--- config.mk ---
export PLATFORM = ihp-sg13g2
export DESIGN_NAME = shift_unit_iter
export DESIGN_NICKNAME = d
export VERILOG_FILES = /design/src/rtl/shift_pkg.sv /design/src/rtl/shift_step.sv /design/src/rtl/shift_unit_iter.sv
export SDC_FILE = /design/constraint.sdc
export NUM_CORES = 1
export LEC_CHECK = 0
export BUFFER_PORTS_ARGS = -buffer_cell sg13g2_buf_4
export CAP_MARGIN = 40
export CORE_MARGIN = 25
export CORE_UTILIZATION = 49
export CTS_CLUSTER_DIAMETER = 200
export DETAILED_ROUTE_END_ITERATION = 6
export GPL_TIMING_DRIVEN = 0
export PLACE_DENSITY = 0.79
export SYNTH_ARGS = -nofsm -noshare
export SYNTH_HDL_FRONTEND = slang
export SYNTH_HIERARCHICAL = 1
export SYNTH_SLANG_ARGS = --single-unit
export TNS_END_PERCENT = 10
--- constraint.sdc ---
create_clock -name CLK -period 1.23 [get_ports CLK]
set_input_delay 0.1845 -clock CLK [delete_from_list [all_inputs] [get_ports CLK]]
set_output_delay 0.1845 -clock CLK [all_outputs]
set_load 0.01 [all_outputs]
--- src/rtl/shift_pkg.sv ---
// rtl/shift_pkg.sv - shared types and helpers for the iterative shifter
package shift_pkg;

    typedef enum logic [1:0] {
        LSR = 2'b00,
        LSL = 2'b01,
        ASR = 2'b10,
        ROR = 2'b11
    } shift_mode_e;

    typedef enum logic [1:0] {
        IDLE  = 2'b00,
        SHIFT = 2'b01,
        DONE  = 2'b10
    } shift_state_e;

    function automatic int unsigned clamp_shamt(input int unsigned shamt, input int unsigned limit);
        return (shamt > limit) ? limit : shamt;
    endfunction

endpackage

--- src/rtl/shift_step.sv ---
// rtl/shift_step.sv - combinational shift by k (0..STEP); rotate only with SHIFT_ROTATE_EN
module shift_step
    import shift_pkg::*;
#(
    parameter int DATA_WIDTH = 16,
    parameter int STEP       = 1,
    parameter int KW         = $clog2(STEP + 1)
) (
    input  logic [DATA_WIDTH-1:0] value,
    input  logic [KW-1:0]         k,
    input  logic [1:0]            mode,
    input  logic                  sign,
    output logic [DATA_WIDTH-1:0] next_value,
    output logic                  carry
);

    localparam logic [DATA_WIDTH-1:0] ONES = '1;

    logic [DATA_WIDTH-1:0] right;
    logic [DATA_WIDTH-1:0] out_r;
    logic [DATA_WIDTH-1:0] out_l;

    always_comb begin
        right      = value >> k;
        // last bit leaving the word: bit k-1 for right moves, bit W-k for left
        out_r      = value >> (k - KW'(1));
        out_l      = value << (k - KW'(1));
        next_value = value;
        carry      = 1'b0;
        case (mode)
            LSR: begin
                next_value = right;
                carry      = out_r[0];
            end
            LSL: begin
                next_value = value << k;
                carry      = out_l[DATA_WIDTH-1];
            end
            ASR: begin
                next_value = right | (sign ? ~(ONES >> k) : '0);
                carry      = out_r[0];
            end
`ifdef SHIFT_ROTATE_EN
            ROR: begin
                next_value = right | (value << (DATA_WIDTH - int'(k)));
                carry      = out_r[0];
            end
`endif
            default: begin
                next_value = value;
                carry      = 1'b0;
            end
        endcase
        if (k == '0) carry = 1'b0;
    end

endmodule

--- src/rtl/shift_unit_iter.sv ---
// rtl/shift_unit_iter.sv - multi-cycle shifter, STEP bits per cycle; SHIFT_ROTATE_EN enables ROR
module shift_unit_iter
    import shift_pkg::*;
#(
    parameter int DATA_WIDTH  = 16,
    parameter int STEP        = 1,
    parameter int SHAMT_WIDTH = 5
) (
    input  logic                   CLK,
    input  logic                   RST,
    input  logic                   in_valid,
    output logic                   in_ready,
    input  logic [DATA_WIDTH-1:0]  OPERAND,
    input  logic [SHAMT_WIDTH-1:0] SHAMT,
    input  logic [1:0]             MODE,
    output logic                   out_valid,
    input  logic                   out_ready,
    output logic [DATA_WIDTH-1:0]  out_data,
    output logic                   out_carry,
    output logic                   out_err
);

    localparam int KW = $clog2(STEP + 1);

    shift_state_e          state, state_next;
    shift_mode_e           mode_q;
    logic [DATA_WIDTH-1:0] value;
    logic                  carry;
    logic                  err;
    logic                  sign;
    logic [SHAMT_WIDTH-1:0] rem;
    logic [SHAMT_WIDTH-1:0] eff;
    logic                  illegal;
    logic [KW-1:0]         k;
    logic [DATA_WIDTH-1:0] step_value;
    logic                  step_carry;

    always_comb begin
        illegal = 1'b0;
        eff     = SHAMT_WIDTH'(clamp_shamt(32'(SHAMT), DATA_WIDTH));
`ifdef SHIFT_ROTATE_EN
        if (MODE == ROR) eff = SHAMT_WIDTH'(32'(SHAMT) % 32'(DATA_WIDTH));
`else
        illegal = (MODE == ROR);
`endif
        k = (rem < SHAMT_WIDTH'(STEP)) ? KW'(rem) : KW'(STEP);
    end

    shift_step #(
        .DATA_WIDTH(DATA_WIDTH),
        .STEP      (STEP),
        .KW        (KW)
    ) u_step (
        .value     (value),
        .k         (k),
        .mode      (mode_q),
        .sign      (sign),
        .next_value(step_value),
        .carry     (step_carry)
    );

    always_ff @(posedge CLK or negedge RST) begin
        if (!RST) state <= IDLE;
        else      state <= state_next;
    end

    always_comb begin
        state_next = state;
        in_ready   = 1'b0;
        out_valid  = 1'b0;
        case (state)
            IDLE: begin
                in_ready = 1'b1;
                if (in_valid) state_next = (illegal || eff == '0) ? DONE : SHIFT;
            end
            SHIFT: begin
                if (rem <= SHAMT_WIDTH'(STEP)) state_next = DONE;
            end
            DONE: begin
                out_valid = 1'b1;
                if (out_ready) state_next = IDLE;
            end
            default: state_next = IDLE;
        endcase
    end

    always_ff @(posedge CLK or negedge RST) begin
        if (!RST) begin
            value  <= '0;
            carry  <= 1'b0;
            err    <= 1'b0;
            sign   <= 1'b0;
            mode_q <= LSR;
            rem    <= '0;
        end else begin
            case (state)
                IDLE: if (in_valid) begin
                    value  <= illegal ? '0 : OPERAND;
                    carry  <= 1'b0;
                    err    <= illegal;
                    sign   <= OPERAND[DATA_WIDTH-1];
                    mode_q <= shift_mode_e'(MODE);
                    rem    <= illegal ? '0 : eff;
                end
                SHIFT: begin
                    value <= step_value;
                    carry <= step_carry;
                    rem   <= rem - SHAMT_WIDTH'(k);
                end
                default: ;
            endcase
        end
    end

    assign out_data  = value;
    assign out_carry = carry;
    assign out_err   = err;

endmodule

--- ihp-sg13g2_excerpts/config.mk ---
# Excerpt of ihp-sg13g2/config.mk
# The design's config.mk overrides what is set with ?=.
export DONT_USE_CELLS += \
sg13g2_lgcp_1 \
sg13g2_sighold \
sg13g2_slgcp_1 \
sg13g2_dfrbp_2
export IO_PLACER_V ?= Metal2
export IO_PLACER_H ?= Metal3
export CORE_MARGIN ?= 17.5
export PLACE_DENSITY ?= 0.65
export MIN_ROUTING_LAYER    ?= Metal2
export MAX_ROUTING_LAYER    ?= Metal5
--- ihp-sg13g2_excerpts/tech.lef ---
# Excerpt of ihp-sg13g2/lef/sg13g2_tech.lef
LAYER Metal2
  TYPE ROUTING ;
  DIRECTION VERTICAL ;
  PITCH 0.48 ;
  WIDTH 0.20 ;
END Metal2
LAYER Metal3
  TYPE ROUTING ;
  DIRECTION HORIZONTAL ;
  PITCH 0.42 ;
  WIDTH 0.20 ;
END Metal3
LAYER Metal4
  TYPE ROUTING ;
  DIRECTION VERTICAL ;
  PITCH 0.48 ;
  WIDTH 0.20 ;
END Metal4
LAYER Metal5
  TYPE ROUTING ;
  DIRECTION HORIZONTAL ;
  PITCH 0.42 ;
  WIDTH 0.20 ;
END Metal5
# Excerpt of ihp-sg13g2/lef/sg13g2_stdcell.lef
SITE CoreSite
  CLASS CORE ;
  SIZE 0.48 BY 3.78 ;
END CoreSite
--- ihp-sg13g2_excerpts/setRC.tcl ---
# Excerpt of ihp-sg13g2/setRC.tcl
# Resistance in kohm and capacitance in pF, per um of wire. Final timing uses extracted values instead.
set_layer_rc -layer Metal2 -resistance 2.53519E-03 -capacitance 1.69121E-04
set_layer_rc -layer Metal3 -resistance 1.54329E-03 -capacitance 1.82832E-04
set_layer_rc -layer Metal4 -resistance 6.31424E-04 -capacitance 1.66454E-04
set_layer_rc -layer Metal5 -resistance 6.84051E-04 -capacitance 8.57431E-05
set_wire_rc -signal -resistance 2.07259E-03 -capacitance 1.73072E-04
set_wire_rc -clock -resistance 2.48603E-03 -capacitance 1.44812E-04
--- ihp-sg13g2_excerpts/cells.lib ---
/* Excerpt of the cell library that the flow read, with its values unchanged. Cells: for some kinds
   of gate, the type with the most instances after synthesis of run 1. Some cells of the worst setup
   path after synthesis of run 1 are included. Delay tables are given for some arcs of that path.
   The other tables are samples, cut to their first index points. Other cells, attributes and tables
   are omitted. */
/* ihp-sg13g2/lib/sg13g2_stdcell_typ_1p20V_25C.lib */
library (sg13g2_stdcell_typ_1p20V_25C) {
  delay_model : table_lookup;
  capacitive_load_unit (1,pf);
  leakage_power_unit : "1pW";
  time_unit : "1ns";
  voltage_unit : "1V";
  nom_temperature : 25;
  nom_voltage : 1.2;
  operating_conditions (sg13g2_stdcell_typ_1p20V_25C) {
    process : 1;
    temperature : 25;
    voltage : 1.2;
  }
  power_lut_template (POWER_7x7ds1) {
    variable_1 : input_transition_time;
    variable_2 : total_output_net_capacitance;
  }
  lu_table_template (TIMING_DELAY_7x7ds1) {
    variable_1 : input_net_transition;
    variable_2 : total_output_net_capacitance;
  }
  power_lut_template (passive_POWER_7x1ds1) {
    variable_1 : input_transition_time;
  }
  cell (sg13g2_dfrbpq_1) {
    area : 48.9888;
    cell_leakage_power : 510.516;
    pin (Q) {
      direction : "output";
      function : "IQ";
    }
    pin (CLK) {
      direction : "input";
      capacitance : 0.00276968;
      rise_capacitance : 0.00296935;
      fall_capacitance : 0.00253673;
      internal_power () {
        rise_power (passive_POWER_7x1ds1) {
          index_1 ("0.0186, 0.0966, 0.174");
          values ( \
            "0.0110468, 0.0106605, 0.0106869" \
          );
        }
      }
    }
    pin (D) {
      direction : "input";
      capacitance : 0.00141962;
      rise_capacitance : 0.00140953;
      fall_capacitance : 0.00142972;
    }
    pin (RESET_B) {
      direction : "input";
      capacitance : 0.00508666;
      rise_capacitance : 0.00509659;
      fall_capacitance : 0.00507838;
    }
    ff (IQ,IQN) {
      clear : "RESET_B'";
      clocked_on : "CLK";
      next_state : "D";
    }
  }
  cell (sg13g2_nand3_1) {
    area : 9.072;
    cell_leakage_power : 87.1848;
    pin (Y) {
      direction : "output";
      function : "!(A*B*C)";
      timing () {
        related_pin : "C";
        timing_sense : negative_unate;
        timing_type : combinational;
        cell_rise (TIMING_DELAY_7x7ds1) {
          index_1 ("0.0186, 0.0966, 0.174, 0.3294, 0.6408, 1.263, 2.5074");
          index_2 ("0.001, 0.0234, 0.039, 0.0648, 0.108, 0.18, 0.3");
          values ( \
            "0.0313866, 0.0958941, 0.139441, 0.211636, 0.330721, 0.53022, 0.861751", \
            "0.0617536, 0.139592, 0.184045, 0.255866, 0.375537, 0.575159, 0.906614", \
            "0.0792797, 0.175198, 0.224006, 0.298042, 0.417999, 0.617091, 0.948859", \
            "0.102656, 0.231595, 0.291776, 0.376799, 0.503878, 0.705288, 1.03718", \
            "0.132787, 0.314283, 0.394878, 0.504831, 0.656829, 0.876483, 1.21634", \
            "0.167397, 0.421963, 0.536974, 0.685804, 0.887002, 1.15827, 1.54223", \
            "0.202573, 0.555001, 0.719473, 0.935239, 1.21367, 1.58174, 2.07117" \
          );
        }
      }
    }
    pin (A) {
      direction : "input";
      capacitance : 0.00287977;
      rise_capacitance : 0.00291574;
      fall_capacitance : 0.0028438;
    }
    pin (B) {
      direction : "input";
      capacitance : 0.00300949;
      rise_capacitance : 0.00311491;
      fall_capacitance : 0.00290407;
    }
    pin (C) {
      direction : "input";
      capacitance : 0.00297917;
      rise_capacitance : 0.00310025;
      fall_capacitance : 0.00285809;
    }
  }
  cell (sg13g2_nor4_2) {
    area : 21.7728;
    pin (Y) {
      direction : "output";
      function : "!(A+B+C+D)";
      timing () {
        related_pin : "A";
        timing_sense : negative_unate;
        timing_type : combinational;
        cell_rise (TIMING_DELAY_7x7ds1) {
          index_1 ("0.0186, 0.0966, 0.174, 0.3294, 0.6408, 1.263, 2.5074");
          index_2 ("0.001, 0.0468, 0.078, 0.1296, 0.216, 0.36, 0.6");
          values ( \
            "0.111204, 0.386114, 0.570494, 0.875226, 1.38517, 2.23498, 3.65122", \
            "0.13666, 0.41212, 0.597162, 0.9026, 1.41326, 2.26325, 3.67965", \
            "0.153314, 0.431654, 0.616906, 0.92241, 1.43355, 2.28362, 3.69974", \
            "0.175937, 0.465974, 0.651832, 0.95763, 1.47227, 2.31937, 3.73643", \
            "0.202236, 0.523651, 0.715443, 1.02435, 1.53574, 2.3867, 3.80406", \
            "0.226634, 0.61119, 0.819002, 1.14323, 1.66535, 2.51877, 3.93516", \
            "0.251214, 0.738489, 0.981652, 1.3404, 1.89618, 2.77534, 4.20275" \
          );
        }
      }
    }
    pin (A) {
      direction : "input";
      capacitance : 0.00575888;
      rise_capacitance : 0.00569235;
      fall_capacitance : 0.0058254;
    }
    pin (B) {
      direction : "input";
      capacitance : 0.00571716;
      rise_capacitance : 0.00569981;
      fall_capacitance : 0.0057345;
    }
    pin (C) {
      direction : "input";
      capacitance : 0.00567206;
      rise_capacitance : 0.00570015;
      fall_capacitance : 0.00564397;
    }
    pin (D) {
      direction : "input";
      capacitance : 0.00553397;
      rise_capacitance : 0.00571868;
      fall_capacitance : 0.00534926;
    }
  }
  cell (sg13g2_o21ai_1) {
    area : 9.072;
    cell_leakage_power : 126.64;
    pin (Y) {
      direction : "output";
      function : "!((A1+A2)*B1)";
      internal_power () {
        related_pin : "B1";
        rise_power (POWER_7x7ds1) {
          index_1 ("0.0186, 0.0966, 0.174");
          index_2 ("0.001, 0.0234, 0.039");
          values ( \
            "0.00172614, 0.00224959, 0.00224182", \
            "0.00156982, 0.00200902, 0.00204874", \
            "0.00172095, 0.00186158, 0.00200056" \
          );
        }
      }
    }
    pin (A1) {
      direction : "input";
      capacitance : 0.00337155;
      rise_capacitance : 0.00346418;
      fall_capacitance : 0.00327892;
    }
    pin (A2) {
      direction : "input";
      capacitance : 0.0033406;
      rise_capacitance : 0.00352754;
      fall_capacitance : 0.00315366;
    }
    pin (B1) {
      direction : "input";
      capacitance : 0.00320963;
      rise_capacitance : 0.00329962;
      fall_capacitance : 0.00311964;
    }
  }
}
Cells and area after synthesis of run 1, for the excerpt's cell types
Cells by type: o21ai_1 (number 36, area of all instances 326.6 um^2); nand3_1 (number 35, area of all instances 317.5 um^2); dfrbpq_1 (number 28, area of all instances 1371.7 um^2); nor4_2 (number 1, area of all instances 21.8 um^2); types not in the excerpt (24) (number 115, area of all instances 1176.8 um^2); total (number 215, area of all instances 3214.3 um^2).

Worst setup path after synthesis of run 1, arc by arc
No wires, ideal clock.

Path kind: flip-flop to flip-flop. Launch clock arrival: 0.0000 ns.

Arc by arc: dfrbpq_1 (pins CLK -> Q, edge in and out rise -> fall, input transition 0.0000 ns, output load 0.0178 pF, arc delay 0.1865 ns); nor4_2 (pins A -> Y, edge in and out fall -> rise, input transition 0.0627 ns, output load 0.0108 pF, arc delay 0.1847 ns); nand2_1 (pins B -> Y, edge in and out rise -> fall, input transition 0.1534 ns, output load 0.0084 pF, arc delay 0.1092 ns); buf_8 (pins A -> X, edge in and out fall -> fall, input transition 0.0740 ns, output load 0.0248 pF, arc delay 0.0979 ns); inv_2 (pins A -> Y, edge in and out fall -> rise, input transition 0.0267 ns, output load 0.0281 pF, arc delay 0.0605 ns); buf_4 (pins A -> X, edge in and out rise -> rise, input transition 0.0645 ns, output load 0.0320 pF, arc delay 0.1210 ns); o21ai_1 (pins A1 -> Y, edge in and out rise -> fall, input transition 0.0501 ns, output load 0.0029 pF, arc delay 0.0653 ns); nand3_1 (pins C -> Y, edge in and out fall -> rise, input transition 0.0440 ns, output load 0.0032 pF, arc delay 0.0479 ns); a22oi_1 (pins A2 -> Y, edge in and out rise -> fall, input transition 0.0385 ns, output load 0.0032 pF, arc delay 0.0654 ns); o21ai_1 (pins A2 -> Y, edge in and out fall -> rise, input transition 0.0646 ns, output load 0.0014 pF, arc delay 0.0788 ns).

Arrival: 1.0171 ns. Data required time: 1.1019 ns. Setup slack: 0.0848 ns.

==> results.json, run 1 <==
{
  "routed_wl_mm": 7.607,
  "instances_no_fill": 293,
  "htreeDepth": 2,
  "wl_metal4_um": 459,
  "synth.ff_latch_count": 28,
  "cts_buffers": 5,
  "finClkSkew_ns": 0.003005,
  "mostFrequentLayoutCells": "buf_4, o21ai_1, nand3_1, nand2_1, dfrbpq_1",
  "synth_cell_types": 28,
  "cts_root_buf": "buf_4",
  "first_global_vias": 1804,
  "fin_tns_setup_ns": -0.05210,
  "antenna_found_initial": 0,
  "avgRoutedWirePerCell_um": 25.96,
  "dieWidth_um": 131,
  "dp_hpwl_mm": 5.956,
  "grt_pass1_wl_mm": 11.99,
  "min_period_ns": 1.265,
  "areaGrowthSynthToFinish_pct": 32.45,
  "crit_type": "register to register",
  "ios": 47,
  "synth.yosys.seq_area_share": 0.4267,
  "final_core_utilization": 0.6692,
  "critical_path.max_stage_delay_ns": 0.20,
  "syn_avg_cell_area_um2": 14.95,
  "dieArea_um2": 17160,
  "relSlewSlack": 0.8949,
  "gp_congestion": 0.4774,
  "drv_cap": 0,
  "cp_cell_sequence": "nor4_2, nand2_2, buf_8, nor2b_2, buf_8, buf_16, nand2_2, nand3_1, a22oi_1, o21ai_1",
  "initial_utilization": 0.5053,
  "cts.reportedPaths.clkPinSlew_ns": 0.05,
  "ys.flop_type": "dfrbpq_1",
  "drt-metal2-wl_mm": 3.813,
  "setup_ws_ns": -0.03457,
  "vias": 1857,
  "p_total_mw": 5.011,
  "crit_path_end_kind": "register",
  "drt_iter0_drc": 141,
  "finalCritPeriodShare": 1.028,
  "grt_max_degree": 9,
  "worstPathArrival_ns": 1.33,
  "fin_nets": 322,
  "antennaDiodeCount": 0,
  "hold_viol": 0,
  "setup_viol": 3,
  "cp-start-kind": "register",
  "drv_fanout": 0,
  "gr-total-overflow": 0,
  "powerDensity_nw_per_um2": 1177,
  "row_count": 21,
  "dp.cells": 277,
  "drv_slew": 0,
  "peakVddDrop_mv": 18.73,
  "die_h_um": 131,
  "cts_buffer_depth": 2,
  "io_buffers": 46,
  "leakage_nw": 164.2,
  "violations": "negative setup slack",
  "clock_sinks": 28,
  "wl_metal3_mm": 3.334,
  "worst_pin_slew_ns": 0.2636,
  "netlist_area_um2": 3215,
  "crit_fanout": 8,
  "synthesis.nets": 242,
  "status": "finished, violations left",
  "taps": 0,
  "worstPathRequired_ns": 1.30,
  "via_per_inst": 6.338,
  "slowest_stage": "nor4_2",
  "clk_latency_ns": 0.19,
  "drcViolationCount": 0,
  "syn_inst": 215,
  "cts_hold_buffers": 0,
  "yosysWarnings": 4,
  "rsz0062_at_grt": "yes",
  "cts_tree": "done",
  "core_area_um2": 6363,
  "drive_above_1_share": 0.3140,
  "antenna_left": 0,
  "gr-usage-all-layers": 0.06032,
  "max_freq_ghz": 0.7908,
  "min_path_type": "primary input to register",
  "final_common_cell": "buf_4",
  "firstDrtPassIters": 4
}
layer usage:
metal | share of wire | GRT usage | vias up
Metal3 | 0.44 | 0.09257 | 96
Metal5 | 0 | 0 | -
Metal4 | 0.060 | 0 | 0
Metal1 | - | - | 940
Metal2 | 0.50 | 0.1559 | 821
final cells by class:
class | instances | area (um2)
multi-input combinational | 155 | 1493
buffer | 14 | 263.1
clock buffer | 5 | 72.58
timing repair buffer | 73 | 945.3
fill | 329 | 2105
sequential | 28 | 1381
inverter | 18 | 103.4
repair_timing:
| item | 4_1_cts | 5_1_grt |
|---|---|---|
| endpoints found under the setup margin | 17 | 20 |
| resized for setup | 18 | 8 |
| pin swaps | 3 | 3 |
| setup buffers | 12 | 1 |
sequential cells by signal, indices dropped and copies added, names as in the netlist:
name and cells:
out_data 16, rem 5, mode_q 2, state 2
out_carry 1, out_err 1, sign 1
synthesized netlist by cell type (2+ instances only):
| library cell | number | area share |
|---|---|---|
| a21oi_1 | 4 | 0.011 |
| a22oi_1 | 21 | 0.071 |
| buf_4 | 4 | 0.018 |
| buf_8 | 8 | 0.059 |
| dfrbpq_1 | 28 | 0.43 |
| inv_1 | 17 | 0.029 |
| mux2_1 | 3 | 0.017 |
| nand2_1 | 26 | 0.059 |
| nand2_2 | 2 | 0.0068 |
| nand2b_1 | 3 | 0.0085 |
| nand3_1 | 35 | 0.099 |
| nand3b_1 | 4 | 0.016 |
| nand4_1 | 3 | 0.010 |
| nor2_1 | 2 | 0.0045 |
| nor2b_1 | 3 | 0.0085 |
| nor2b_2 | 3 | 0.012 |
| nor3_1 | 3 | 0.0085 |
| o21ai_1 | 36 | 0.10 |
per-stage QoR:
stage                     cell area (um2)  setup slack, ns  hold slack (ns)
after floorplan                      3215          0.08478           0.2815
after global placement               3883         -0.08188           0.2764
after detailed placement             3999          -0.2628           0.2879
after CTS                            4244        -0.009560           0.1500
after global routing                 4258          -0.1057           0.1440
final                                4258         -0.03457           0.1563
path summary, 6_finish.rpt:
kind                                      from                  endpoint  slack, ns  cells after the start
hold / removal                      OPERAND[5]   out_data[5]$_DFFE_PN0P_       0.16                      3
setup reg to reg            rem[1]$_DFFE_PN0P_  out_data[10]$_DFFE_PN0P_      -0.03                     10
setup / recovery            rem[1]$_DFFE_PN0P_  out_data[10]$_DFFE_PN0P_      -0.03                     10
min in group asynchronous                  RST   out_data[6]$_DFFE_PN0P_       0.48                      3
hold reg to reg            out_err$_DFFE_PN0P_       out_err$_DFFE_PN0P_       0.30                      2
max in group asynchronous                  RST     mode_q[0]$_DFFE_PN0P_       0.62                      3
logic make-up (layout without fill, tap and decap cells):
logic type      after synthesis  in the layout  share of synthesized area
compound gates               62             62                     0.1877
buf+inv                      32            110                     0.1129
flops                        28             28                     0.4267
mux                           3              3                    0.01693
simple gates                 90             90                     0.2557
critical path: cells and delay by family, from the launching register on:
kind / cells / cell delay [ns]
AO/OA/AOI/OAI: 2 / 0.18
buffers and inverters: 3 / 0.25
flip-flops: 1 / 0.19
AND/OR/NAND/NOR: 5 / 0.51
power breakdown:
part | total [mW] | switching (mW) | internal (mW)
combinational | 2.58 | 1.21 | 1.36
clock | 0.336 | 0.185 | 0.151
sequential | 2.10 | 0.291 | 1.81
Note: power is estimated with default switching activity, not from simulation.
==> run 2: changes to the inputs <==
PLACE_DENSITY = 0.77   (was 0.79)
==> results.json, run 2 (synthesis gave the netlist of run 1 again) <==
{
  "setup_ws_ns": -0.002148,
  "cp-startpoint": "rem[3]$_DFFE_PN0P_",
  "clk_latency_ns": 0.20,
  "via_per_inst": 6.183,
  "cts_buffer_depth": 2,
  "finClkSkew_ns": 0.003656,
  "gp_congestion": 0.4676,
  "mostFrequentLayoutCells": "buf_4, o21ai_1, nand3_1, dfrbpq_1, nand2_1",
  "pwr-share-seq": 0.425,
  "min_path_type": "primary input to register",
  "cp_cell_sequence": "nor4_2, nand2_2, buf_8, nor2b_2, buf_2, a22oi_1, nand3_1, a22oi_1, o21ai_1",
  "worstPathArrival_ns": 1.31,
  "cpMostUsedCell": "a22oi_1",
  "initial_utilization": 0.5053,
  "path_depth": 9,
  "cts_buffers": 5,
  "hold_viol": 0,
  "cts_root_buf": "buf_4",
  "io_buffers": 46,
  "dieArea_um2": 17160,
  "rr_endpoint": "out_data[14]$_DFFE_PN0P_",
  "areaGrowthSynthToFinish_pct": 31.26,
  "combPwrFrac": 0.505,
  "drv_slew": 0,
  "path_delay_family": "simple AND/OR/NAND/NOR gates",
  "crit_buf_inv": 2,
  "gr-usage-all-layers": 0.06142,
  "crit_type": "register to register",
  "drt-metal2-wl_mm": 4.082,
  "pwr-share-clk": 0.070,
  "fin_nets": 319,
  "r2r.worst_path.cells": 9,
  "finalCritPeriodShare": 1.002,
  "firstDrtPassIters": 6,
  "max_freq_ghz": 0.8116,
  "powerDensity_nw_per_um2": 1172,
  "crit_fanout": 6,
  "worst_pin_slew_ns": 0.2301,
  "worstPathRequired_ns": 1.31,
  "cts_hold_buffers": 0,
  "rsz0062_at_grt": "yes",
  "critical_path.max_stage_delay_ns": 0.20,
  "setup_viol": 1,
  "row_count": 21,
  "cp-start-kind": "register",
  "leakage_nw": 167.8,
  "r2r-start": "rem[3]$_DFFE_PN0P_",
  "crit_path_end_kind": "register",
  "violations": "negative setup slack",
  "power.switching_mw": 1.667,
  "drt_iter0_drc": 95,
  "antenna_found_initial": 0,
  "dp_slack_ns": -0.2191,
  "avgRoutedWirePerCell_um": 26.61,
  "crit_end": "out_data[14]$_DFFE_PN0P_",
  "post_dp_cell_area_um2": 3992,
  "wl_metal4_um": 228,
  "first_global_vias": 1790,
  "antennaDiodeCount": 0,
  "htreeDepth": 2,
  "dp_hpwl_mm": 6.043,
  "fin_tns_setup_ns": -0.002148,
  "relSlewSlack": 0.9082,
  "clock_sinks": 28,
  "reg2reg_slack_ns": -0.002,
  "vias": 1793,
  "status": "finished, violations left",
  "slowest_stage": "dfrbpq_2",
  "peakVddDrop_mv": 6.274,
  "dieWidth_um": 131,
  "cts.reportedPaths.clkPinSlew_ns": 0.05,
  "core_area_um2": 6363,
  "ios": 47,
  "wl_metal3_mm": 3.406,
  "die_h_um": 131,
  "drcViolationCount": 0,
  "routed_wl_mm": 7.717,
  "grt_max_degree": 9,
  "gr-total-overflow": 0,
  "taps": 0,
  "p_int_mw": 3.279,
  "grt_pass1_wl_mm": 12.12,
  "final_area_um2": 4220,
  "antenna_left": 0,
  "drive_above_1_share": 0.3034,
  "min_period_ns": 1.232,
  "drv_cap": 0,
  "largest_register_ffs": 16,
  "switching_share": 0.3371,
  "drv_fanout": 0,
  "cts_tree": "done",
  "final_common_cell": "buf_4"
}
run 2: changes by cell type in the layout (fill, tap and decap cells not counted), sizes merged:
cell / change
buf: -3
run 2: power groups by stage:
stage          logic, mW  clock network, mW  registers (mW)
2_1_floorplan       1.41                  0            2.07
3_3_place_gp        2.11                  0            2.10
3_5_place_dp        2.21                  0            2.12
5_1_grt             2.73              0.380            2.14
6_report            2.50              0.345            2.10
4_1_cts             2.38              0.355            2.10
run 2: routing by layer:
metal / global-route usage / share of wire / up-vias
Metal1: - / - / 933
Metal2: 0.1562 / 0.53 / 820
Metal3: 0.09563 / 0.44 / 40
Metal4: 0.0007916 / 0.030 / 0
Metal5: 0 / 0 / -
run 2: what timing repair did:
item                       CTS  global route
setup endpoints to repair   18            19
setup buffers                4             5
pin swaps                    4             5
resized for setup           14             8
run 2: final cells by class:
type / count / area (um2)
buffer: 14 / 263.1
sequential: 28 / 1377
timing repair buffer: 70 / 916.3
inverter: 18 / 103.4
clock buffer: 5 / 72.58
fill: 326 / 2143
multi-input combinational: 155 / 1488
run 2: stage by stage:
step / power (mW) / hold WS (ns) / utilization / cells
after floorplan: 3.479 / 0.2815 / - / 215
after global placement: 4.210 / 0.2758 / 0.6102 / 261
after detailed placement: 4.330 / 0.2952 / 0.6273 / 276
after CTS: 4.832 / 0.1473 / 0.6510 / 285
after global routing: 5.253 / 0.1436 / 0.6632 / 290
final: 4.947 / 0.1519 / 0.6632 / 290
run 2: worst min-delay path by stage:
| stage | startpoint | end | slack, ns | cells after the start |
|---|---|---|---|---|
| global placement | out_err$_DFFE_PN0P_ | out_err$_DFFE_PN0P_ | 0.28 | 2 |
| global route | OPERAND[7] | out_data[7]$_DFFE_PN0P_ | 0.14 | 3 |
| floorplan | RST | mode_q[0]$_DFFE_PN0P_ | 0.28 | 0 |
| detailed placement | out_err$_DFFE_PN0P_ | out_err$_DFFE_PN0P_ | 0.30 | 2 |
| CTS | OPERAND[11] | out_data[11]$_DFFE_PN0P_ | 0.15 | 3 |
| finish | OPERAND[11] | out_data[11]$_DFFE_PN0P_ | 0.15 | 3 |
run 2: worst min-delay path, delay by kind of cell:
family | cells | cell delay [ns]
buffers and inverters | 2 | 0.09
AOI/OAI and AO/OA | 1 | 0.05
==> run 3: changes to the inputs <==
BUFFER_PORTS_ARGS = default   (was -buffer_cell sg13g2_buf_4)
CORE_UTILIZATION = 58   (was 49)
CTS_BUF_LIST = sg13g2_buf_4   (was default)
DONT_BUFFER_PORTS = 1   (was default)
PLACE_DENSITY = 0.79   (was 0.77)
==> results.json, run 3 (synthesis gave the netlist of run 1 again) <==
{
  "peakVddDrop_mv": 8.844,
  "dp_hpwl_mm": 5.679,
  "final_common_cell": "o21ai_1",
  "reg2reg_slack_ns": -0.03,
  "cts_tree": "done",
  "finClkSkew_ns": 0.008071,
  "grt_pass1_wl_mm": 12.02,
  "avgRoutedWirePerCell_um": 32.25,
  "switching_share": 0.3557,
  "gp_congestion": 0.5184,
  "core_area_um2": 5309,
  "dieArea_um2": 15490,
  "io_buffers": 0,
  "gr-usage-all-layers": 0.06838,
  "max_freq_ghz": 0.7959,
  "via_per_inst": 7.461,
  "cp-startpoint": "rem[1]$_DFFE_PN0P_",
  "crit_path_end_kind": "register",
  "rsz0062_at_grt": "yes",
  "cts.reportedPaths.clkPinSlew_ns": 0.05,
  "antenna_found_initial": 0,
  "initial_utilization": 0.6056,
  "row_count": 19,
  "drt-metal2-wl_mm": 3.853,
  "p_total_mw": 4.715,
  "antenna_left": 0,
  "cts_hold_buffers": 0,
  "drt_iter0_drc": 145,
  "htreeDepth": 2,
  "firstDrtPassIters": 4,
  "setup_viol": 4,
  "pwr-share-clk": 0.073,
  "violations": "negative setup slack",
  "clk_latency_ns": 0.20,
  "min_path_type": "primary input to asynchronous set/reset pin",
  "mostFrequentLayoutCells": "o21ai_1, nand3_1, dfrbpq_1, nand2_1, a22oi_1",
  "power.switching_mw": 1.677,
  "worstPathRequired_ns": 1.31,
  "wl_metal3_mm": 3.258,
  "leakage_nw": 131.4,
  "grt_max_degree": 29,
  "rr_endpoint": "out_data[4]$_DFFE_PN0P_",
  "powerDensity_nw_per_um2": 1323,
  "top_layer": "Metal5",
  "drive_above_1_share": 0.1633,
  "finalCritPeriodShare": 1.021,
  "fin_nets": 274,
  "dp_slack_ns": -0.2392,
  "routed_wl_mm": 7.901,
  "wl_metal4_um": 773,
  "largest_register_ffs": 16,
  "r2r-start": "rem[1]$_DFFE_PN0P_",
  "drv_cap": 0,
  "drcViolationCount": 0,
  "setup_ws_ns": -0.02642,
  "crit_fanout": 4,
  "first_global_vias": 1753,
  "min_period_ns": 1.256,
  "worstPathArrival_ns": 1.34,
  "status": "finished, violations left",
  "clock_sinks": 28,
  "crit_type": "register to register",
  "worst_pin_slew_ns": 0.2088,
  "vias": 1828,
  "pwr-share-seq": 0.463,
  "die_h_um": 124.5,
  "antennaDiodeCount": 0,
  "cts_root_buf": "buf_4",
  "p_int_mw": 3.038,
  "r2r.worst_path.cells": 9,
  "ios": 47,
  "relSlewSlack": 0.9167,
  "combPwrFrac": 0.464,
  "areaGrowthSynthToFinish_pct": 10.84,
  "cp-start-kind": "register",
  "cts_buffer_depth": 2,
  "drv_fanout": 0,
  "drv_slew": 0,
  "taps": 0,
  "dieWidth_um": 124.5,
  "hold_viol": 0,
  "gr-total-overflow": 0,
  "cts_buffers": 5
}
## run 3: how the worst max path moves through the flow
stage,end,slack [ns],cells past startpoint
floorplan,out_data[2]$_DFFE_PN0P_,0.08,9
global placement,out_data[2]$_DFFE_PN0P_,-0.03,9
detailed placement,out_data[2]$_DFFE_PN0P_,-0.24,10
CTS,out_data[2]$_DFFE_PN0P_,0.0002,10
global route,out_data[7]$_DFFE_PN0P_,-0.1,10
finish,out_data[4]$_DFFE_PN0P_,-0.03,9
## run 3: critical path: stages (launching register included)
cell	delay, ns
dfrbpq_2	0.19
nor4_2	0.15
nand2_1	0.11
buf_8	0.10
nor2b_2	0.10
buf_2	0.10
a22oi_1	0.10
nand3_1	0.11
a22oi_1	0.11
o21ai_1	0.06
## run 3: final cells by class
class	instances	area (um2)
clock buffer	5	72.58
buffer	14	263.1
sequential	28	1375
timing repair buffer	25	259.5
inverter	18	103.4
multi-input combinational	155	1490
fill	267	1745
## run 3: power by group through the flow
stage	clock (mW)	combinational [mW]	sequential (mW)
2_1_floorplan	0	1.41	2.07
3_3_place_gp	0	1.64	2.19
3_5_place_dp	0	1.79	2.21
4_1_cts	0.346	1.98	2.19
5_1_grt	0.380	2.39	2.24
6_report	0.343	2.19	2.18
## run 3: timing repair
action | CTS | global route
pin swaps | 2 | 6
setup buffers | 11 | 5
resized for setup | 12 | 9
endpoints found under the setup margin | 18 | 22
gates cloned | 0 | 0
## run 3: through the flow
| stage | TNS (ns) | util | hold WS [ns] | std cells | instance area, um2 |
|---|---|---|---|---|---|
| 4_1_cts | 0 | 0.6565 | 0.08427 | 242 | 3485 |
| 3_5_place_dp | -2.409 | 0.6206 | 0.2972 | 226 | 3295 |
| 6_report | -0.07034 | 0.6712 | 0.08147 | 245 | 3563 |
| 2_1_floorplan | 0 | - | 0.2815 | 215 | 3215 |
| 3_3_place_gp | -0.1783 | 0.6056 | 0.2960 | 215 | 3215 |
| 5_1_grt | -0.7907 | 0.6712 | 0.07559 | 245 | 3563 |
## run 3: per-layer routing
layer,vias up,track usage
Metal2,824,0.1762
Metal1,849,-
Metal4,5,0.001483
Metal3,150,0.1044
Metal5,-,0
